### src/rtl/ex34_sweep_ctrl.sv
// ex34_sweep_ctrl
// Sequencer that sweeps every input vector of the 4-input / 7-output
// example_3_4 combinational block. Each vector is held for SETTLE cycles,
// then the response is folded into a 16-bit MISR. When the sweep ends, the
// signature is compared against GOLDEN.
//
// Ports:
//   clk        rising-edge clock
//   rst_n      asynchronous active-low reset
//   start      one-cycle sweep request, honoured only in IDLE
//   abort      terminate a running sweep, return to IDLE on the next edge
//   vec_o      vector driven to the datapath, {A,B,C,D}
//   vec_valid  vec_o is part of a running sweep
//   resp_i     datapath response {E,F,G}
//   busy       high while settling or sampling
//   done       one-cycle pulse on normal completion
//   pass       signature == GOLDEN, valid from done until start/abort/reset
//   signature  current MISR value
module ex34_sweep_ctrl #(
  parameter int unsigned VEC_W    = 4,
  parameter int unsigned RESP_W   = 7,
  parameter int unsigned SETTLE   = 2,
  parameter logic [15:0] SIG_SEED = 16'hFFFF,
  parameter logic [15:0] SIG_POLY = 16'h1021,
  parameter logic [15:0] GOLDEN   = 16'h0000
) (
  input  logic              clk,
  input  logic              rst_n,
  input  logic              start,
  input  logic              abort,
  output logic [VEC_W-1:0]  vec_o,
  output logic              vec_valid,
  input  logic [RESP_W-1:0] resp_i,
  output logic              busy,
  output logic              done,
  output logic              pass,
  output logic [15:0]       signature
);

  localparam int unsigned    NUM_VEC  = 2 ** VEC_W;
  localparam logic [VEC_W-1:0] LAST_VEC = VEC_W'(NUM_VEC - 1);
  localparam logic [VEC_W-1:0] VEC_ONE  = VEC_W'(1);
  localparam logic [VEC_W-1:0] VEC_ZERO = VEC_W'(0);
  localparam logic [7:0]     CNT_LOAD = 8'(SETTLE - 1);

  typedef enum logic [1:0] {
    ST_IDLE   = 2'd0,
    ST_SETTLE = 2'd1,
    ST_SAMPLE = 2'd2,
    ST_DONE   = 2'd3
  } state_t;

  // One MISR shift: left shift with polynomial feedback, response XORed in
  // zero-extended to the signature width.
  function automatic logic [15:0] misr_step(input logic [15:0] sig,
                                            input logic [RESP_W-1:0] resp);
    logic [15:0] fb;
    fb = sig[15] ? SIG_POLY : 16'h0000;
    return {sig[14:0], 1'b0} ^ fb ^ 16'(resp);
  endfunction

  state_t           state_q, state_d;
  logic [VEC_W-1:0] vec_q, vec_d;
  logic [7:0]       cnt_q, cnt_d;
  logic [15:0]      sig_q, sig_d;
  logic             pass_q, pass_d;
  logic             valid_q, valid_d;
  logic             busy_q, busy_d;
  logic             done_q, done_d;
  logic [15:0]      sig_next_s;

  assign sig_next_s = misr_step(sig_q, resp_i);

  // Next-state and next-output computation for the sweep sequencer.
  always_comb begin
    state_d = state_q;
    vec_d   = vec_q;
    cnt_d   = cnt_q;
    sig_d   = sig_q;
    pass_d  = pass_q;
    case (state_q)
      ST_IDLE: begin
        // abort beats a simultaneous start; nothing changes in that case
        if (start && !abort) begin
          state_d = ST_SETTLE;
          vec_d   = VEC_ZERO;
          sig_d   = SIG_SEED;
          pass_d  = 1'b0;
          cnt_d   = CNT_LOAD;
        end else begin
          state_d = ST_IDLE;
        end
      end
      ST_SETTLE: begin
        if (abort) begin
          state_d = ST_IDLE;
          vec_d   = VEC_ZERO;
          pass_d  = 1'b0;
        end else if (cnt_q == 8'd0) begin
          state_d = ST_SAMPLE;
        end else begin
          cnt_d = cnt_q - 8'd1;
        end
      end
      ST_SAMPLE: begin
        // an aborted sample leaves the signature untouched
        if (abort) begin
          state_d = ST_IDLE;
          vec_d   = VEC_ZERO;
          pass_d  = 1'b0;
        end else if (vec_q == LAST_VEC) begin
          sig_d   = sig_next_s;
          state_d = ST_DONE;
          // registered here so pass is already valid while done is high
          pass_d  = (sig_next_s == GOLDEN);
        end else begin
          sig_d   = sig_next_s;
          vec_d   = vec_q + VEC_ONE;
          cnt_d   = CNT_LOAD;
          state_d = ST_SETTLE;
        end
      end
      ST_DONE: begin
        state_d = ST_IDLE;
        vec_d   = VEC_ZERO;
        if (abort) begin
          pass_d = 1'b0;
        end else begin
          pass_d = pass_q;
        end
      end
      default: begin
        state_d = ST_IDLE;
        vec_d   = VEC_ZERO;
        pass_d  = 1'b0;
      end
    endcase
    // status flags are decoded from the next state so they come out of flops
    valid_d = (state_d == ST_SETTLE) || (state_d == ST_SAMPLE);
    busy_d  = valid_d;
    done_d  = (state_d == ST_DONE);
  end

  // State and output registers.
  always_ff @(posedge clk or negedge rst_n) begin
    if (!rst_n) begin
      state_q <= ST_IDLE;
      vec_q   <= VEC_ZERO;
      cnt_q   <= 8'd0;
      sig_q   <= SIG_SEED;
      pass_q  <= 1'b0;
      valid_q <= 1'b0;
      busy_q  <= 1'b0;
      done_q  <= 1'b0;
    end else begin
      state_q <= state_d;
      vec_q   <= vec_d;
      cnt_q   <= cnt_d;
      sig_q   <= sig_d;
      pass_q  <= pass_d;
      valid_q <= valid_d;
      busy_q  <= busy_d;
      done_q  <= done_d;
    end
  end

  assign vec_o     = vec_q;
  assign vec_valid = valid_q;
  assign busy      = busy_q;
  assign done      = done_q;
  assign pass      = pass_q;
  assign signature = sig_q;

endmodule

### config.mk
export PLATFORM = asap7
export DESIGN_NAME = ex34_sweep_ctrl
export DESIGN_NICKNAME = d
export VERILOG_FILES = /design/src/rtl/ex34_sweep_ctrl.sv
export SDC_FILE = /design/constraint.sdc
export NUM_CORES = 1
export LEC_CHECK = 0
export BUFFER_PORTS_ARGS = -buffer_cell BUFx2_ASAP7_75t_R
export CAP_MARGIN = 20
export CORE_UTILIZATION = 60
export CORNER = BC
export DETAILED_ROUTE_END_ITERATION = 10
export GPL_TIMING_DRIVEN = 1
export PLACE_DENSITY = 0.88
export SLEW_MARGIN = 5
export SYNTH_ARGS = -nofsm -noshare
export SYNTH_HDL_FRONTEND = slang
export SYNTH_SLANG_ARGS = --single-unit
### constraint.sdc
# times in ps, capacitances in fF
create_clock -name clk -period 510 [get_ports clk]
set_clock_uncertainty 15 [all_clocks]
set_input_delay 0 -clock clk [delete_from_list [all_inputs] [get_ports clk]]
set_output_delay 0 -clock clk [all_outputs]
set_load 2 [all_outputs]
==> results of run 1 <==
==> synth_stat cells (all sizes together), types with 2 or more instances <==
| master | number |
|---|---|
| INV | 35 |
| DFFASRHQN | 33 |
| AO21 | 9 |
| AOI22 | 9 |
| NAND2 | 9 |
| OA21 | 7 |
| OA22 | 7 |
| AND3 | 6 |
| BUF | 6 |
| OA211 | 6 |
| OAI22 | 6 |
| XOR2 | 6 |
| OR4 | 4 |
| AND4 | 3 |
| AND5 | 3 |
| OAI21 | 3 |
| OR3 | 3 |
| XNOR2 | 3 |
| AND2 | 2 |
| NOR2 | 2 |
==> metrics by stage <==
stage | area (µm²) | util, % | power, mW | hold slack [ps]
after global routing | 33.0 | 82.7 | 0.316 | 3.72
final | 33.0 | 82.7 | 0.306 | 4.15
after detailed placement | 29.9 | 75.0 | 0.224 | 9.92
after global placement | 29.9 | 75.0 | 0.223 | 9.97
after CTS | 32.9 | 82.5 | 0.305 | 1.54
after floorplan | 26.7 | - | 0.210 | -40.8
==> final timing paths <==
path | start | to | slack, ps | cells past startpoint
max | state_q[1] | pass | 266 | 5
min | start | vec_o[0] | 4 | 6
max reg2reg | state_q[1] | pass | 266 | 5
min reg2reg | cnt_q[4] | cnt_q[4] | 25 | 1
max in group asynchronous | rst_n | signature[12] | 409 | 5
min in group asynchronous | rst_n | vec_o[0] | 9 | 5
==> flip-flops by register name, indices dropped and copies added, names as in the netlist <==
name / count
cnt_q: 8
state_q: 2
pass: 1
done: 1
vec_o: 4
signature: 16
busy: 1
==> power by group through the flow <==
| stage | Combinational, mW | Clock, mW | Sequential (mW) |
|---|---|---|---|
| after floorplan | 0.0927 | 0 | 0.117 |
| after global placement | 0.103 | 0 | 0.120 |
| after detailed placement | 0.104 | 0 | 0.120 |
| after CTS | 0.111 | 0.0765 | 0.117 |
| after global routing | 0.117 | 0.0795 | 0.119 |
| final | 0.112 | 0.0762 | 0.118 |
==> cell usage in the layout, fill, tap and decap left out, drive strengths merged <==
cell / n
AND2: 2
AND3: 6
AND4: 3
AND5: 3
AO21: 9
AOI21: 1
AOI22: 9
BUF: 71
DFFASRHQN: 33
INV: 35
NAND2: 9
NAND3: 1
NOR2: 2
OA21: 7
OA211: 6
OA22: 7
OAI21: 3
OAI22: 6
OR2: 1
OR3: 3
OR4: 4
TIEHI: 33
XNOR2: 3
XOR2: 6
==> per-layer routing <==
metal | vias to the layer above | routed length, µm | GRT usage, %
M7 | - | 0 | 0
M6 | 0 | 0 | 0
M5 | 0 | 18 | 3.25
M4 | 23 | 58 | 3.39
M3 | 136 | 245 | 18.8
M2 | 1012 | 173 | 20.3
M1 | 723 | - | -
==> timing repair <==
| action | 4_1_cts | 5_1_grt |
|---|---|---|
| hold buffers | 28 | 1 |
| hold endpoints to repair | 59 | 3 |
| setup buffers | 0 | 0 |
==> cells by family (layout without fill, tap and decap cells) <==
logic type | after synthesis | after routing | share of synthesized area, %
buf+inv | 41 | 106 | 8.31
simple gates | 34 | 34 | 13.0
flops | 33 | 33 | 49.5
other cells | 1 | 33 | 0.173
xor+xnor | 9 | 9 | 5.71
compound gates | 48 | 48 | 23.3
==> worst max-delay path: cells and delay by family, from the launching register on <==
kind	cells	cell delay [ps]
DFF	1	70
and+or+nand+nor	4	122
buffers and inverters	1	21
==> final cells by class <==
cell class                      instances  area, µm²  area share, %
Tie cell                               33       1.44           4.37
Timing Repair Buffer                   63       4.59           13.9
Sequential cell                        33       12.5           37.9
Inverter                               35       1.55           4.68
Multi-Input combinational cell         91       10.6           32.2
Clock buffer                            8      0.948           2.87
Tap cell                               46       1.34           4.07
==> results.ini, run 1 <==
[run_status]
status = completed

[power]
switching_share_pct = 36.7
pwr-share-comb_pct = 36.6
pwr-share-clk_pct = 24.9
leakage_nw = 17.7
p_per_area_nw_per_um2 = 9280
p_seq_share_pct = 38.5
ir_worst_vdd_mv = 3.65
internal-power_mw = 0.194
power_switching_mw = 0.112

[worst_setup_path]
critical-path-max-stage-delay_ps = 70
critPathKind = reg2reg
crit_fanout = 11
worstPathRequired_ps = 519
crit_slowest_cell = DFFASRHQNx1
arrival_ps = 254
cp-start-kind = flip-flop
endpoint_kind = flip-flop
worstPathCellList = INVx1 -> AND3x1 -> AND5x1 -> AND4x1 -> OR2x2

[sta]
fmax_ghz = 4.09
maxSlewHeadroom_pct = 59.7
slew_viol_final = 0
setup_violations = 0
rsz0062_at_grt = false
setup_ws_ps = 266
period_needed_ps = 244
hold_viol = 0
worst-slew-pin-transition_ps = 129
period_share_pct = 47.9
tns_ps = 0

[synthesis]
postSynthCellCount = 166
yosys_warnings = 1
synth_area_um2 = 25.3
avgSynthCellArea_um2 = 0.152
ys_seq_elements = 33
synthArstFlopShare_pct = 100
synth_ff_type = DFFASRHQNx1
synth_top_area_share_pct = 49.5
yosysSeqAreaShare_pct = 49.5
synth.distinct_cells = 29
synth_top_area_cell = DFFASRHQNx1
synthTopCellsByArea = DFFASRHQNx1 (50%), INVx1 (5.9%), AOI22x1 (5.2%)

[floorplan]
coreArea_um2 = 39.9
io-pin-count = 35
start_util_pct = 63.3
fp.dieH_um = 8.49
die_area_um2 = 72.1
die_w_um = 8.49
rows = 23

[placement]
dpl.cell_count = 272
io_buffers = 34
place_congestion = 0.502
pre_cts_ws_ps = 275
hpwl_um = 320

[global_route]
grt_first_pass_wirelength_um = 830
first_global_vias = 1817
grt.total_usage_pct = 9.33
grt_overflow = 0
grt_max_degree = 34

[cells_and_area]
area_growth_pct = 30.6
insertedDiodeCount = 0
drive_gt1_share_pct = 40.3
fill_cells = 162
nets = 273
stdcell_count = 309

[routing]
drc_errors = 0
wl_per_cell_um = 1.61
first_pass_iters = 3
drt.antenna.violating_nets = 0
vias = 1894
wl_um = 496
drt_iter0_markers = 84
via_per_inst = 6.13

[clock_network]
cts_resized = 0
clkSlewWorstSetupHoldPaths_ps = 24
cts.sinks = 33
cts_tree = built
clockBufferDepth = 2
cts-root-buf = BUFx2
cts_buffers = 5
clk_latency_ps = 38
htreeDepth = 2

[min_path]
hp-class = in2reg

[job]
maxCapViolCount = 0

(Power assumes the default switching activity.)
==> inputs of run 2 (changes only) <==
- ABC_AREA: not set -> 1
- CORE_UTILIZATION: 60 -> 51
- PLACE_DENSITY: 0.88 -> 0.79
- clock period: 510 -> 212 ps (I/O delays scaled with it)
==> run 2 against run 1 <==
Net effect:
- critical path depth rose by 3
- synthesized cell count is 19% higher
- final area up 15%
- non-clock buffer count rose by 20
- critical endpoint is now cnt_q[1]
==> results.ini, run 2 <==
[routing]
dr_wl_m4_um = 55
drt.antenna.violating_nets = 0
wl_m3_um = 261
first_pass_iters = 3
drt_iter0_markers = 19
wl_um = 516
wl_m2_um = 179
top_layer_used = M5
via_per_inst = 5.54
vias = 2050
wl_per_cell_um = 1.39
drc_errors = 0

[worst_setup_path]
crit_fanout = 6
timing.critical_path.buf_inv = 1
arrival_ps = 214
worstPathRequired_ps = 223
crit_slowest_cell = DFFASRHQNx1
critical-path-max-stage-delay_ps = 57
cp_common_cell = NAND2x2
cp_top_family = simple AND/OR/NAND/NOR gates
cp-start-kind = flip-flop
worstPathCellList = NOR2x2 -> NAND2x2 -> OAI21x1 -> INVx3 -> NAND2x2 -> NAND2x2 -> NAND2x1 -> NAND2x1
endpoint_kind = flip-flop
critPathKind = reg2reg

[synthesis]
synth.distinct_cells = 25
yosys.cell_count.top_type = INVx1
synthTopCellsByArea = DFFASRHQNx1 (44%), NAND2x1 (8.7%), INVx1 (5.3%)
synth_area_um2 = 28.2
synthArstFlopShare_pct = 100
postSynthCellCount = 197
ys_seq_elements = 33
synth_top_area_share_pct = 44.4
avgSynthCellArea_um2 = 0.143
yosys_warnings = 1
synth_top_area_cell = DFFASRHQNx1
synthTopCellsByCount = INVx1 (34), DFFASRHQNx1 (33), NAND2x1 (28), NOR2x1 (14)
yosysSeqAreaShare_pct = 44.4
synth_ff_type = DFFASRHQNx1

[global_route]
first_global_vias = 2001
grt_overflow = 0
grt_max_degree = 34
grt_first_pass_wirelength_um = 874
grt.total_usage_pct = 7.78

[floorplan]
die_area_um2 = 88.9
die_w_um = 9.43
rows = 27
coreArea_um2 = 53.9
start_util_pct = 52.2
io-pin-count = 35
fp.dieH_um = 9.43

[power]
leakage_nw = 22.5
p_per_area_nw_per_um2 = 21400
ir_worst_vdd_mv = 4.48

[cells_and_area]
largest_register_ffs = 16
insertedDiodeCount = 0
stdcell_count = 370
layout_commonest_cell = BUFx2
layout_common_cells = BUFx2 (72), INVx1 (34), DFFASRHQNx1 (33), TIEHIx1 (33), NAND2x1 (28)
drive_gt1_share_pct = 40.5
nets = 326
fill_cells = 274
area_growth_pct = 34.5

[placement]
io_buffers = 34
pre_cts_ws_ps = 3.35
dpl.cell_count = 326
place_congestion = 0.517
hpwl_um = 398

[sta]
hold_viol = 0
rsz0062_at_grt = false
setup_violations = 0
period_needed_ps = 203
period_share_pct = 95.9
maxSlewHeadroom_pct = 58.6
slew_viol_final = 0
fmax_ghz = 4.92
setup_ws_ps = 8.61
worst-slew-pin-transition_ps = 132

[run_status]
status = completed

[clock_network]
cts_tree = built
clk_latency_ps = 40
clockBufferDepth = 2
clkSlewWorstSetupHoldPaths_ps = 27
cts.sinks = 33
cts-root-buf = BUFx2
htreeDepth = 2
cts_buffers = 5

[job]
maxCapViolCount = 0

[min_path]
hp-class = in2reg

run 2: changes by cell type after synthesis, sizes merged, moves of 4 or more:
cell   change
AOI21      +9
OA21       -4
OAI21      +7
NAND2     +24
OA211      -6
NOR2      +15
OAI22      -6
run 2: area by class of cell:
| type | count | area [µm²] | area share, % |
|---|---|---|---|
| Clock buffer | 5 | 0.365 | 0.963 |
| Clock inverter | 3 | 0.262 | 0.693 |
| Inverter | 38 | 1.75 | 4.62 |
| Multi-Input combinational cell | 121 | 13.7 | 36.1 |
| Sequential cell | 33 | 12.5 | 33.0 |
| Tap cell | 54 | 1.57 | 4.16 |
| Tie cell | 33 | 1.44 | 3.81 |
| Timing Repair Buffer | 83 | 6.28 | 16.6 |
run 2: report_power, final:
| group | switching (mW) | internal (mW) | total, mW |
|---|---|---|---|
| clock network | 0.0909 | 0.0416 | 0.132 |
| logic | 0.241 | 0.165 | 0.407 |
| registers | 0.0306 | 0.240 | 0.270 |
run 2: worst register-to-register path: stages (launching register included):
cell and delay (ps):
DFFASRHQNx1 57, NOR2x2 17, NAND2x2 19, OAI21x1 21, INVx3 12, NAND2x2 13
NAND2x2 19, NAND2x1 10, NAND2x1 8
run 2: worst paths after layout:
path                               start            end  slack, ps  cells after the start
max                           state_q[1]       cnt_q[1]          9                      8
min                            resp_i[6]   signature[6]          3                      6
max reg2reg                   state_q[1]       cnt_q[1]          9                      8
min reg2reg                signature[12]  signature[13]         24                      1
max in group asynchronous          rst_n   signature[2]        113                      5
min in group asynchronous          rst_n       vec_o[3]          7                      5
run 2: logic make-up after synthesis:
logic type	synth area share, %
xor+xnor	5.70
compound gates	19.9
flops	44.4
other cells	0.155
buf+inv	7.25
simple gates	22.5
run 2: metal layers:
metal,GRT usage [%],vias up
M1,-,826
M2,15.8,1097
M3,15.9,106
M4,3.21,21
M5,2.97,0
M6,0,0
M7,0,-
run 2: timing repair:
item,4_1_cts,5_1_grt
hold buffers,33,0
resized for setup,0,2
setup buffers,2,1
endpoints found under the setup margin,2,2
pin swaps,1,2
hold endpoints to repair,54,0
run 2: metrics by stage:
stage / utilization [%] / TNS [ps] / cell area [µm²] / total power [mW] / hold slack, ps
after global placement: 63.9 / 0 / 34.5 / 0.653 / 10.8
after global routing: 70.2 / 0 / 37.9 / 0.841 / 0.437
after floorplan: - / -22.0 / 29.6 / 0.574 / -40.8
after CTS: 69.8 / 0 / 37.7 / 0.807 / 0.779
after detailed placement: 63.9 / 0 / 34.5 / 0.656 / 10.9
final: 70.2 / 0 / 37.9 / 0.809 / 2.51
==> inputs of run 3 (changes only) <==
- ABC_AREA: 1 -> not set
- BUFFER_PORTS_ARGS: -buffer_cell BUFx2_ASAP7_75t_R -> not set
- CORE_UTILIZATION: 51 -> 56
- DONT_BUFFER_PORTS: not set -> 1
==> run 3 against run 2 <==
Net effect:
- sequential power about the same
- final area decreased by 15%
- maximum frequency decreased by 2.6%
- register-to-register slack got worse by 5 ps
- critical path depth decreased by 3
- setup slack got worse by 5.5 ps
- via count decreased by 8.0%
- sequential share of layout area increased by 5.6 points
- non-clock buffer count decreased by 30
- first-iteration DRC count increased by 84%
==> results.ini, run 3 (synthesis gave the netlist of run 1 again) <==
[run_status]
status = completed

[placement]
hpwl_um = 350
dpl-instance-area_um2 = 28.8
pre_cts_ws_ps = 7.14
place_congestion = 0.523
dpl.cell_count = 253
io_buffers = 0

[global_route]
grt_overflow = 0
first_global_vias = 1842
grt_max_degree = 34
grt.total_usage_pct = 8.95
grt_first_pass_wirelength_um = 863

[floorplan]
rows = 24
die_area_um2 = 76.0
fp.dieH_um = 8.72
coreArea_um2 = 43.0
start_util_pct = 58.7
io-pin-count = 35
die_w_um = 8.72

[cells_and_area]
insertedDiodeCount = 0
fin_area_um2 = 32.4
layout_commonest_cell = BUFx2
layout_common_cells = BUFx2 (46), INVx1 (34), DFFASRHQNx1 (33), TIEHIx1 (33), BUFx3 (13)
fin_util_pct = 75.2
nets = 263
area_growth_pct = 28.1
largest_register_ffs = 16
stdcell_count = 300
drive_gt1_share_pct = 38.5

[power]
power.total_mw = 0.716
ir_worst_vdd_mv = 5.23
leakage_nw = 17.3
p_per_area_nw_per_um2 = 22100

[worst_setup_path]
endpoint_kind = flip-flop
critPathLaunch = cnt_q[4]
cp-start-kind = flip-flop
arrival_ps = 217
crit_fanout = 8
r2r_start = cnt_q[4]
worstPathRequired_ps = 220
worstPathCellList = AND5x2 -> AND3x2 -> NAND3x1 -> OA211x2 -> OAI22x1
crit_slowest_cell = DFFASRHQNx1
r2r_cells = 5
critical-path-max-stage-delay_ps = 49
critPathKind = reg2reg

[routing]
wl_m3_um = 273
wl_m2_um = 156
via_per_inst = 6.29
drc_errors = 0
drt_iter0_markers = 35
drt.antenna.violating_nets = 0
wl_um = 516
wl_per_cell_um = 1.72
vias = 1886
first_pass_iters = 4
dr_wl_m4_um = 66

[clock_network]
clkSlewWorstSetupHoldPaths_ps = 22
clk_latency_ps = 37
clockBufferDepth = 2
cts_tree = built
cts_buffers = 5
htreeDepth = 2
cts-root-buf = BUFx2
cts.sinks = 33

[sta]
setup_violations = 0
worst-slew-pin-transition_ps = 131
fmax_ghz = 4.79
hold_viol = 0
period_share_pct = 98.5
maxSlewHeadroom_pct = 59.1
rsz0062_at_grt = false
period_needed_ps = 209
slew_viol_final = 0
setup_ws_ps = 3.16
tns_ps = 0
hold_ws_ps = 1.36

[min_path]
hp-class = in2async

[job]
maxCapViolCount = 0

run 3: cell types whose count changed in the layout (fill, tap and decap cells not counted), moves of 7 or more:
cell,delta
OAI21x1,-7
AOI21x1,-9
NOR2x1,-10
NAND2x1,-19
BUFx2,-26
run 3: power breakdown:
part / leakage (nW) / internal, mW / switching [mW]
Clock: 0.413 / 0.0589 / 0.0743
Combinational: 13.1 / 0.144 / 0.170
Sequential: 3.85 / 0.236 / 0.0324
run 3: timing repair:
action                                 in CTS  in global routing
gates resized for setup                     0                  0
setup buffers                               0                  0
endpoints found under the hold margin      66                  0
hold buffers                               40                  0
run 3: layout make-up:
class                           instances  area [µm²]
Tap cell                               48        1.40
Timing Repair Buffer                   53        4.05
Tie cell                               33        1.44
Fill cell                             186        10.7
Clock buffer                            7       0.612
Multi-Input combinational cell         91        10.8
Sequential cell                        33        12.5
Inverter                               35        1.55
run 3: path summary, 6_finish.rpt:
| check | end | slack (ps) |
|---|---|---|
| setup / recovery | cnt_q[6] | 3 |
| hold / removal | pass | 1 |
| setup reg to reg | cnt_q[6] | 3 |
| hold reg to reg | cnt_q[4] | 25 |
| max in group asynchronous | signature[5] | 124 |
| min in group clk | busy | 5 |
run 3: layer usage:
metal / global-route usage (%) / up-vias / part of all wire [%]
M7: 0 / - / 0
M6: 0 / 0 / 0
M5: 3.09 / 0 / 3.7
M4: 3.81 / 26 / 13
M3: 18.4 / 150 / 53
M2: 18.4 / 1008 / 30
M1: - / 702 / -
run 3: critical path: cells and delay by family, from the launching register on:
| family | cells | cell delay (ps) |
|---|---|---|
| flops | 1 | 49 |
| compound gates | 2 | 48 |
| simple gates | 3 | 81 |
